`src/rtl/mem_wb_stage.sv`:
```
// MEM/WB pipeline register and writeback datapath.
// Captures the MEM-stage result, extracts big-endian load data, drives the
// register-file write port (also the WB bypass source), counts retired
// instructions and flags misaligned halfword/word loads.
module mem_wb_stage #(
  parameter int CNT_W       = 32,
  parameter bit ALIGN_CHECK = 1'b1
) (
  input  logic             Clk,
  input  logic             Rst,
  input  logic             Flush,
  input  logic             MemValid,
  input  logic [31:0]      ALUResult,
  input  logic [31:0]      MemData,
  input  logic [4:0]       RegDst,
  input  logic             RegWrite,
  input  logic             MemToReg,
  input  logic [2:0]       LoadType,
  output logic [31:0]      BusW,
  output logic [4:0]       RW,
  output logic             RegWr,
  output logic             WbValid,
  output logic             AlignErr,
  output logic             AlignErrSticky,
  output logic [CNT_W-1:0] RetireCount
);

  localparam logic [2:0] LT_LH  = 3'b001;
  localparam logic [2:0] LT_LHU = 3'b010;
  localparam logic [2:0] LT_LB  = 3'b011;
  localparam logic [2:0] LT_LBU = 3'b100;

  logic             vld_p1;
  logic             we_p1;
  logic             err_p1;
  logic             m2r_p1;
  logic [2:0]       lt_p1;
  logic [4:0]       rd_p1;
  logic [31:0]      res_p1;
  logic [31:0]      mem_p1;
  logic             sticky;
  logic [CNT_W-1:0] retired;

  // Halfword loads need bit 0 clear; word loads (and unknown types) need both
  // low bits clear. Byte loads can never be misaligned.
  function automatic logic misaligned(input logic [1:0] a, input logic [2:0] lt);
    logic bad;
    case (lt)
      LT_LH, LT_LHU: bad = a[0];
      LT_LB, LT_LBU: bad = 1'b0;
      default:       bad = (a != 2'b00);
    endcase
    return bad;
  endfunction

  // Big-endian lane select and sign/zero extension; byte 0 lives in [31:24].
  function automatic logic [31:0] load_extract(input logic [31:0] word,
                                               input logic [1:0]  a,
                                               input logic [2:0]  lt);
    logic signed [7:0]  b;
    logic signed [15:0] h;
    logic [31:0]        r;
    case (a)
      2'd0:    b = word[31:24];
      2'd1:    b = word[23:16];
      2'd2:    b = word[15:8];
      default: b = word[7:0];
    endcase
    h = a[1] ? word[15:0] : word[31:16];
    case (lt)
      LT_LB:   r = 32'(b);
      LT_LBU:  r = {24'd0, b};
      LT_LH:   r = 32'(h);
      LT_LHU:  r = {16'd0, h};
      default: r = word;
    endcase
    return r;
  endfunction

  // ---- stage p1: MEM/WB capture (fields that reset) ----
  always_ff @(posedge Clk) begin
    if (Rst) begin
      vld_p1 <= 1'b0;
      we_p1  <= 1'b0;
      err_p1 <= 1'b0;
      rd_p1  <= '0;
      res_p1 <= '0;
      mem_p1 <= '0;
    end else begin
      vld_p1 <= MemValid & ~Flush;
      we_p1  <= RegWrite;
      err_p1 <= ALIGN_CHECK & MemToReg & MemValid & ~Flush
                & misaligned(ALUResult[1:0], LoadType);
      rd_p1  <= RegDst;
      res_p1 <= ALUResult;
      mem_p1 <= MemData;
    end
  end

  // Load-control fields need no reset: BusW is 0 after reset whatever they hold.
  always_ff @(posedge Clk) begin
    m2r_p1 <= MemToReg;
    lt_p1  <= LoadType;
  end

  // Retired-instruction counter and sticky alignment flag.
  always_ff @(posedge Clk) begin
    if (Rst) begin
      retired <= '0;
      sticky  <= 1'b0;
    end else begin
      if (vld_p1) retired <= retired + CNT_W'(1);
      if (err_p1) sticky  <= 1'b1;
    end
  end

  // ---- stage p1 outputs: writeback port, purely from registered state ----
  assign BusW           = m2r_p1 ? load_extract(mem_p1, res_p1[1:0], lt_p1) : res_p1;
  assign RW             = rd_p1;
  assign RegWr          = vld_p1 & we_p1 & ~err_p1 & (rd_p1 != 5'd0);
  assign WbValid        = vld_p1;
  assign AlignErr       = err_p1;
  assign AlignErrSticky = sticky;
  assign RetireCount    = retired;

endmodule

```
`config.mk`:
```
export PLATFORM = ihp-sg13g2
export DESIGN_NAME = mem_wb_stage
export DESIGN_NICKNAME = d
export VERILOG_FILES = /design/src/rtl/mem_wb_stage.sv
export SDC_FILE = /design/constraint.sdc
export NUM_CORES = 1
export LEC_CHECK = 0
export BUFFER_PORTS_ARGS = -buffer_cell sg13g2_buf_4
export CAP_MARGIN = 15
export CORE_ASPECT_RATIO = 1.5
export CORE_UTILIZATION = 42
export CTS_BUF_LIST = sg13g2_buf_4 sg13g2_buf_8
export DETAILED_ROUTE_END_ITERATION = 8
export PLACE_DENSITY = 0.67
export RECOVER_POWER = 100
export SYNTH_ARGS = -nofsm -noshare
export SYNTH_HDL_FRONTEND = slang
export SYNTH_SLANG_ARGS = --single-unit
```
`constraint.sdc`:
```
create_clock -name Clk -period 1.55 [get_ports Clk]
set_clock_uncertainty 0.15 [all_clocks]
set_input_delay 0.0775 -clock Clk [delete_from_list [all_inputs] [get_ports Clk]]
set_output_delay 0.0775 -clock Clk [all_outputs]
set_load 0.02 [all_outputs]
```
==> impl_summary.md, run 1 <==
STA
The fraction of the cycle the final worst path needs is 100.5%. Setup repair after global routing could not meet its margin everywhere. The number of hold violations in the final report is 0. The number of max-slew violations in the final report was 0. The worst-case headroom to the max-slew limit is 90.05%. The number of max-fanout violations in the final report is 1. The minimum setup slack in the final design is -8.191 ps.

The maximum frequency from static timing analysis is 641.8 MHz. Setup violations remaining at the end of the flow were counted as 1. The routed design could run at a clock period as short as 1558 ps. For the pin with the worst max-slew slack, the measured transition is 249.6 ps.

Clock tree
Clock-pin slew was measured on the worst setup and hold paths at 40 ps. Clock tree synthesis found a total of 109 sinks. The clock latency at the later pin of the worst-skew pair is 230 ps. The level count of the clock H-tree is 4. TritonCTS built the clock tree. TritonCTS created 17 clock buffers. The clock root buffer is sg13g2_buf_8. The buffer depth of the longest clock path is 2.

GRT
The first global-routing pass estimated 36.12 mm of wire. Entering global routing, the biggest net connects 17 pins. The number of antenna violations at the first check in global routing is 0. The via count of the first global-routing pass was 5160.

The total global routing track utilization is 9.044%. The total congestion overflow is 0.

Drt
The total number of vias is 5144. In this run, the number of DRC markers left after iteration 0 of detailed routing was 269. After detailed routing, the number of remaining DRC violations is 0. After detailed routing, the average wire length per cell comes to 24.32 µm. After detailed routing, the number of vias per cell comes to 5.260. In this run the remaining antenna-violating nets after routing total 0.

After detailed routing, the total wire length is 23.79 mm. The length of the first detailed-routing pass in iterations is 4.

Floorplanning
In this run the horizontal extent of the chip is 159.9 µm. The floorplan has 49 rows. The core area is 23030 µm². Tap insertion was completed with 0 tapcells. The initial core utilization is 42.68%. The die area is 35550 µm². The floorplan step set the die height to 222.3 µm. The I/O pin count is 151.

Yosys
The cell count after synthesis is 574. The total standard cell area after synthesis is 9827 µm². For this run, the number of Yosys warnings is 1. Sequential cells were found to cover 54.34% of the synthesized design area.

The number of unique standard cell types used by synthesis is 33. Each instance of the synthesized netlist takes up on average 17.12 µm². Synthesis inferred 109 register bits.

Worst setup path
Walking the worst path, the cells encountered are buf_8 -> mux2_1 -> o21ai_1 -> and3_2 -> buf_2 -> nand3b_1 -> buf_4. Among all stages on the critical path, the largest delay is contributed by sg13g2_dfrbpq_2. Together, buffers and inverters on the worst path number 3. The peak per-stage delay on the critical path is 220 ps. The kind of end point of the critical path is a primary output. The startpoint of the most critical register-to-register path is RetireCount[8]. The element type at the critical path start is a flop.

The arrival time of data at the critical path endpoint is 1330 ps. The maximum fanout count along the critical path is 5. For the worst flop-to-flop path, the logic depth is 7. The register-to-register path setup slack is 50 ps. The data required time of the critical path is 1320 ps. The critical path in this run is classified as flop to primary output.

The capturing point of the worst reg2reg path is RetireCount[26]. In this design, the largest share of critical-path delay is due to buffers and inverters.

Power
The static leakage is 626.7 nW. The peak ir drop on the vdd network is 5.249 mV. The power density relative to cell area is 419.8 nW/µm².

Run
The max-cap check violation count is 0.

Hold path
The capture endpoint of the worst hold path is mem_p1[14]. Counting instances, the worst hold path has a depth of 3. The startpoint of the most critical hold path is Rst.

The tightest min-delay check is of the input pin to flop type.

Final layout
The relative area change from synthesis to final layout is 49.72%. The share of layout cells above drive strength 1 is 13.60%. The number of nets in the layout is 1055. Leaving out fill and tap cells, the most frequent cells in the layout are sg13g2_tiehi (109), sg13g2_dfrbpq_1 (104), sg13g2_buf_1 (99). The final cell utilization of the core is 63.90%. The number of antenna diodes is 0.

The filler cells instantiated in the layout total 1157. Leaving out fill and tap cells, the most frequent cell in the layout is sg13g2_tiehi. The finished layout holds 978 standard cells, fillers aside.

Run status
The checks that failed: fanout limit, setup timing. The run finished, with violations left.

Placed design
Including well taps, the total number of placed cells is 855. At the end of routability-driven placement, the weighted congestion stood at 0.5612. Detailed placement ended at an HPWL of 18.47 mm. Input and output buffers added on the ports amount to 150.
[worst reg2reg max path: stages (launching register included)]
cell	delay (ps)
sg13g2_dfrbpq_1	220
sg13g2_and4_1	200
sg13g2_nand4_1	110
sg13g2_buf_1	130
sg13g2_buf_1	180
sg13g2_nor4_1	190
sg13g2_xnor2_1	140
sg13g2_nor2_1	50
[worst max path at each step]
stage,start,endpoint,cells after the start
3_3_place_gp,RetireCount[1],RetireCount[28],6
2_1_floorplan,RetireCount[18],RetireCount[31],6
4_1_cts,mem_p1[31],BusW[28],7
6_report,res_p1[1],BusW[29],7
3_5_place_dp,RetireCount[8],RetireCount[19],6
5_1_grt,lt_p1[0],BusW[16],7
[layout make-up]
class	count	area (µm²)	share of cell area, %
Tie cell	109	791.1	5.377
Timing Repair Buffer	318	4070	27.66
Sequential cell	109	5349	36.35
Inverter	23	127.0	0.8632
Clock inverter	3	16.33	0.1110
Multi-Input combinational cell	399	3959	26.91
Clock buffer	17	401.0	2.725
[where the power goes]
part / total [W] / switching [W] / internal [W]
Combinational: 0.000766 / 0.000328 / 0.000438
Clock: 0.00147 / 0.000663 / 0.000806
Sequential: 0.00394 / 0.0000425 / 0.00390
Total: 0.00618 / 0.00103 / 0.00514
[kinds of logic (layout without fill, tap and decap cells)]
logic type | after synthesis | count (layout) | synth area share (%)
compound gates | 75 | 75 | 7.547
xor+xnor | 33 | 33 | 4.875
buf+inv | 65 | 361 | 5.392
flops | 109 | 109 | 54.34
mux | 4 | 4 | 1.145
other cells | 1 | 109 | 0.07386
simple gates | 287 | 287 | 26.63
[cells in the mapped netlist (all sizes together)]
| library cell | count | area, µm² |
|---|---|---|
| a21oi | 26 | 235.9 |
| a221oi | 7 | 101.6 |
| a22oi | 13 | 141.0 |
| and2 | 4 | 36.29 |
| and3 | 1 | 12.70 |
| and4 | 5 | 72.58 |
| buf | 42 | 404.6 |
| dfrbpq | 109 | 5340 |
| inv | 23 | 125.2 |
| mux2 | 2 | 36.29 |
| mux4 | 2 | 76.20 |
| nand2 | 31 | 228.6 |
| nand2b | 21 | 190.5 |
| nand3 | 23 | 208.7 |
| nand3b | 18 | 228.6 |
| nand4 | 7 | 76.20 |
| nor2 | 72 | 529.8 |
| nor2b | 81 | 734.8 |
| nor3 | 10 | 134.3 |
| nor4 | 11 | 130.6 |
| o21ai | 29 | 263.1 |
| or2 | 2 | 18.14 |
| or4 | 1 | 14.52 |
| tiehi | 1 | 7.258 |
| xnor2 | 27 | 391.9 |
| xor2 | 6 | 87.09 |
[per-stage QoR]
stage          setup WS, ps  cell area (µm²)  power (W)  setup TNS [ps]  hold slack [ps]
2_1_floorplan         224.0            10610   0.004275               0           -40.27
3_3_place_gp          105.0            12910   0.004565               0            26.02
3_5_place_dp          61.97            12910   0.004574               0            25.99
4_1_cts               1.414            14850   0.006207               0            41.17
5_1_grt              -125.9            14710   0.006377           -2205            169.6
6_report             -8.191            14710   0.006177          -8.191            140.2
[layer usage]
layer | vias up | wire [µm] | global-route usage, %
Metal2 | 2303 | 13940 | 26.22
Metal5 | - | 0 | 0
Metal3 | 143 | 9039 | 11.86
Metal4 | 0 | 808 | 0.06523
Metal1 | 2698 | - | -
[sequential cells by signal (all words and copies together) (netlist names)]
register / cells
WbValid: 1
AlignErr: 1
lt_p1: 3
AlignErrSticky: 1
m2r_p1: 1
mem_p1: 32
res_p1: 32
RW: 5
we_p1: 1
RetireCount: 32
[what timing repair did]
action | 4_1_cts | 5_1_grt
cloned | 0 | 0
hold endpoints to repair | 76 | 0
pin swaps | 9 | 23
hold buffers | 85 | 0
setup buffers | 8 | 11
gates resized for setup | 20 | 26
setup endpoints to repair | 30 | 37
No activity file was read; power rests on OpenSTA's default activity.
==> inputs of run 2 (changes only) <==
Settings changed: CORE_ASPECT_RATIO 1.5 to not set.
Clock period 1.55 ns to 1.65 ns, I/O delays scaled along.
==> impl_summary.md, run 2 (same netlist as run 1, synthesis figures left out) <==
Final layout
The number of nets in the layout is 1031. In the layout the commonest cells are sg13g2_tiehi (109), sg13g2_dfrbpq_1 (106), sg13g2_buf_4 (106). The area used by sequential logic in the layout is 5345 µm². The number of fill cells is 1201. The relative area change from synthesis to final layout is 45.27%. The most frequent standard cell in the layout excluding fill and tap cells is sg13g2_tiehi.

The final non-filler cell area is 14280 µm². In the final layout, the multi-input gates occupy 3925 µm². The finished layout holds 954 standard cells, fillers aside. The share of layout cells above drive strength 1 is 15.72%. The repair_antennas step left the layout with diodes totalling 0.

Power
For this design the static power due to leakage is 649.5 nW. The power density relative to cell area is 403.1 nW/µm². The design draws 0.005754 W. VDD sags by at most 6.962 mV.

GRT
The total congestion overflow is 0. The global routing usage on Metal3 is 12.40%. In the global route stage, overall resource usage came out at 8.554%. In the global route stage, Metal4 resource usage came out at 0%.

The number of antenna violations at the first check in global routing is 0. The via count of the first global-routing pass came to 5071. The Metal2 usage is 23.05%. Entering global routing, the biggest net connects 17 pins. In this run the most used layer during global routing was Metal2. The first-pass GRT wire length is 34.60 mm.

Floorplanning
The initial utilization of the core area, before any placement, comes to 42.58%. The chip width is 188.0 µm. The number of tap instances is 0.

The I/O pin count is 151. The die area is 35330 µm². After floorplanning, the core was sized to cover 23080 µm². The number of cell rows is 40. The die boundary height is 188.0 µm.

Placed design
The instance area after placement is 12770 µm². Including well taps, the total number of placed cells is 843. The placement-stage worst setup slack is 112.5 ps. The half-perimeter wire length after detailed placement is 17.28 mm. The congestion estimate from routability-driven global placement came to 0.5558.

The number of buffer cells added on primary ports is 150.

Drt
The number of DRC markers after the initial detailed-route iteration is 284. Dividing the detail-routed wire length by the instance count gives 23.67 µm. The total number of vias is 4903.

The post-route DRC violation count is 0. The per-cell via count in the routed design is 5.139. In this run the remaining antenna-violating nets after routing total 0.

Summed over all layers, the routed wires come to 22.58 mm. For this run, the detailed router's first-pass iteration total came to 4.

Run status
The run finished, with violations left. The final reports fail on fanout limit.

Clock tree
TritonCTS built the clock tree. The cell sitting at the root of the clock tree is a sg13g2_buf_8. The number of sinks driven by the clock tree is 109. The clock latency at the later pin of the worst-skew pair is 230 ps. The H-tree was split into 4 levels. No sink is reached through more buffers than the 2 on the longest clock path. The number of buffers inserted during clock tree synthesis is 17. After clock tree synthesis, the clock-pin slew on the worst setup and hold paths is 30 ps.

STA
The minimum setup slack in the final design is 89.92 ps. On the final layout, the worst hold slack is 160.2 ps. For the pin with the worst max-slew slack, the measured transition is 314.1 ps.

The number of hold violations in the final report is 0. The time the worst path needs with I/O delays and setup is 1560 ps. The worst-case headroom to the max-slew limit is 87.47%. Setup repair after global routing could not meet its margin everywhere. The final critical path takes up 94.55% of the cycle. The final setup violation count is 0.

Timing would allow up to 641.0 MHz. The number of max-fanout violations in the final report came to 1. The number of max-slew violations in the final report is 0.

Hold path
The worst hold path belongs to the class flop to flop. The cell depth of the worst min-delay path is 2. In this run the most critical hold path is launched from AlignErrSticky.

Worst setup path
The worst setup path is captured at a primary output. Data arrives at the worst endpoint at 1330 ps. The length in cells of the worst reg-to-reg path is 7. At the worst endpoint, the required time is 1420 ps.

The element type at the critical path start is a flop. The timing startpoint of the critical path is res_p1[1]. The maximum fanout count along the critical path is 8. In this run the critical register-to-register path is launched from RetireCount[18]. The category of the critical setup timing path is flop to primary output.

Run
The max-cap check violation count is 0.
## run 2: metal layers
| layer | share of wire (%) | vias up | wire length (µm) |
|---|---|---|---|
| Metal1 | - | 2632 | - |
| Metal2 | 56 | 2176 | 12740 |
| Metal3 | 41 | 95 | 9286 |
| Metal4 | 2.4 | 0 | 547 |
| Metal5 | 0 | - | 0 |
## run 2: worst max-delay path: stages (launching register included)
cell and delay, ps:
sg13g2_dfrbpq_2 220, sg13g2_buf_4 110, sg13g2_mux4_1 220, sg13g2_nand3_1 140
sg13g2_and2_2 170, sg13g2_a21oi_1 100, sg13g2_buf_4 130
## run 2: final timing paths
path	slack, ps	to
worst max-delay path	90	BusW[14]
worst max register to register	130	RetireCount[23]
worst min register to register	160	AlignErrSticky
worst min-delay path	160	AlignErrSticky
## run 2: cell type report
| type | instances | area share (%) |
|---|---|---|
| flip-flops and latches | 109 | 37.44 |
| tie cells | 109 | 5.541 |
| clock inverters | 3 | 0.1144 |
| multi-input cells | 399 | 27.49 |
| inverters | 23 | 0.8897 |
| repair buffers | 294 | 25.71 |
| clock buffers | 17 | 2.809 |
## run 2: through the flow
| step | utilization, % | TNS, ps |
|---|---|---|
| 6_report | 61.86 | 0 |
| 5_1_grt | 61.86 | -191.0 |
| 4_1_cts | 62.74 | 0 |
| 3_5_place_dp | 55.35 | 0 |
| 3_3_place_gp | 55.35 | 0 |
| 2_1_floorplan | - | 0 |
## run 2: timing repair
action / 4_1_cts / 5_1_grt
hold buffers: 77 / 0
pin swaps: 3 / 14
setup endpoints to repair: 17 / 33
hold endpoints to repair: 79 / 0
setup buffers: 2 / 12
gates resized for setup: 7 / 21
## run 2: power by group
group / total (W) / switching (W) / internal [W]
Clock: 0.00137 / 0.000611 / 0.000757
Sequential: 0.00370 / 0.0000416 / 0.00366
Combinational: 0.000682 / 0.000295 / 0.000387
Total: 0.00575 / 0.000948 / 0.00481
==> inputs of run 3 (changes only) <==
Settings changed: CORE_MARGIN set to 24, CORE_UTILIZATION 42 to 55, PLACE_DENSITY 0.67 to 0.84.
==> impl_summary.md, run 3 (same netlist as run 1, synthesis figures left out) <==
Clock tree
The clock-pin slew reported for the worst setup and hold paths after clock tree synthesis is 40 ps. The TritonCTS clock tree is built. The clock passes through at most 2 buffers. Counting the buffers created by CTS gives 17. Clock latency on the worst-skew pair, taken at its later pin, is 340 ps. The clock drives 109 sinks. The clock root buffer is sg13g2_buf_4. The H-tree generated during clock tree synthesis spans 4 levels.

STA
The worst pin sits at a relative slew slack of 86.44%. The number of hold violations in the final report is 0. Setup total negative slack on the finished layout was measured at -238.4 ps. The maximum frequency from static timing analysis is 591.1 MHz. At the pin with the least slew margin, the transition time is 340.0 ps.

The number of max-fanout violations in the final report was 1. The fraction of the cycle the final worst path needs is 102.5%. The number of max-slew violations in the final report was 0. The minimum setup slack in the final design is -41.86 ps. Setup violations remaining at the end of the flow were counted as 14. Setup repair after global routing could not meet its margin everywhere.

The time the worst path needs with I/O delays and setup is 1692 ps.

Worst setup path
On the worst path, the slowest cell contributes a delay of 220 ps. The element type at the critical path start is a flop. STA classifies the critical path endpoint as a primary output. Data on the critical path arrives at its endpoint at 1460 ps.

The signal on the critical path passes through buf_2 -> nand3_1 -> a21oi_2 -> a221oi_1 -> nor2_1 -> buf_4. The data required time of the critical path is 1420 ps. The maximum fanout count along the critical path is 7. The critical path in this run is classified as flop to primary output.

The slowest stage of the critical path is the sg13g2_nand3_1 cell.

GRT
The via count of the first global-routing pass is 5372. The total global routing track utilization is 10.79%. The total congestion overflow is 0.

Entering global routing, the biggest net connects 17 pins. The number of antenna violations at the first check in global routing is 0. The first-pass GRT wire length is 40.00 mm.

Drt
Summed over all layers, the routed wires come to 27.30 mm. The number of DRC markers after the initial detailed-route iteration is 428. In this run the remaining antenna-violating nets after routing total 0. The routed layout has 5481 vias.

The first TritonRoute pass finished after 5 iterations. For this run, design rule violations remaining after detail routing come to 0. The per-cell via count in the routed design is 5.680. The average detailed-routed wire length per instance is 28.29 µm.

Floorplanning
The floorplan step set the die height to 181.7 µm. The number of cell rows is 34. The I/O pin count is 151. The die covers 33000 µm². Once the floorplan was initialized, standard cells occupied 57.30% of the core. The total area inside the core boundary comes to 17150 µm². The number of tap instances is 0. In this run the horizontal extent of the chip is 181.7 µm.

Run status
The final reports fail on fanout limit, setup timing. The run finished, with violations left.

Placed design
Detailed placement finished with a half-perimeter wire length of 19.32 mm. Port buffering added 150 buffers. The final estimated routing congestion in global placement is 0.5470.

Final layout
At the end of the flow, the number of nets in the layout was 1042. The number of antenna diodes is 0. Leaving out fill and tap cells, the most frequent cells in the layout are sg13g2_tiehi (109), sg13g2_buf_4 (107), sg13g2_dfrbpq_1 (103). The library cell used most frequently in the layout, excluding fill and tap cells, is sg13g2_tiehi.

After filler insertion, the fill cell instance count of the layout stands at 565. The share of layout cells above drive strength 1 is 17.10%. The area growth from synthesis to layout is 48.13%.

Power
The peak ir drop on the vdd network is 5.722 mV. The static leakage is 298.6 nW. The power density relative to cell area is 399.8 nW/µm². After layout, the design draws a total of 0.005820 W.

Run
The max-cap check violation count is 0.

Hold path
The path class of the lowest-slack min-delay path is input pin to flop.
[run 3: per-layer routing]
| layer | routed length [µm] | GRT usage, % | vias up | part of all wire, % |
|---|---|---|---|---|
| Metal4 | 1757 | 0.3226 | 10 | 6.4 |
| Metal5 | 85 | 0 | - | 0.31 |
| Metal3 | 10130 | 14.15 | 283 | 37 |
| Metal1 | - | - | 2659 | - |
| Metal2 | 15320 | 30.63 | 2529 | 56 |
[run 3: cell type report]
| class | instances | area (µm²) | area share [%] |
|---|---|---|---|
| timing repair buffer | 305 | 3923 | 26.95 |
| inverter | 23 | 127.0 | 0.8725 |
| sequential | 109 | 5351 | 36.76 |
| clock inverter | 3 | 16.33 | 0.1122 |
| clock buffer | 17 | 391.9 | 2.692 |
| tie | 109 | 791.1 | 5.434 |
| multi-input combinational | 399 | 3957 | 27.18 |
[run 3: repair_timing]
action	in CTS	in global routing
pin swaps	5	15
resized for setup	15	33
setup endpoints to repair	32	32
hold buffers	88	0
setup buffers	11	6
hold endpoints to repair	86	0
[run 3: through the flow]
step           cell area [µm²]  std cells  utilization [%]  worst slack, ps  hold slack (ps)
6_report                 14560        965            84.88           -41.86            123.1
3_3_place_gp             12770        841            74.44            170.3            28.61
5_1_grt                  14560        965            84.88           -171.6            97.35
3_5_place_dp             12770        841            74.44            144.9            30.29
2_1_floorplan            10610        682                -            324.0           -35.27
4_1_cts                  14740        960            85.95            8.809            71.74
[run 3: power breakdown]
part           total, W  switching (W)  internal, W
Sequential      0.00371      0.0000474      0.00366
Combinational  0.000745       0.000334     0.000411
Clock           0.00137       0.000631     0.000738
[run 3: critical path: cells and delay by family, from the launching register on]
family	cells	cell delay, ps
AOI/OAI and AO/OA	2	310
buffers and inverters	2	270
DFF	1	210
and+or+nand+nor	2	320
[run 3: worst paths after layout]
kind	from	end	slack [ps]	cells past startpoint
max reg2reg	WbValid	RetireCount[13]	100	7
max	res_p1[0]	BusW[1]	-40	6
min reg2reg	AlignErrSticky	AlignErrSticky	180	2
min	MemData[3]	mem_p1[3]	120	3
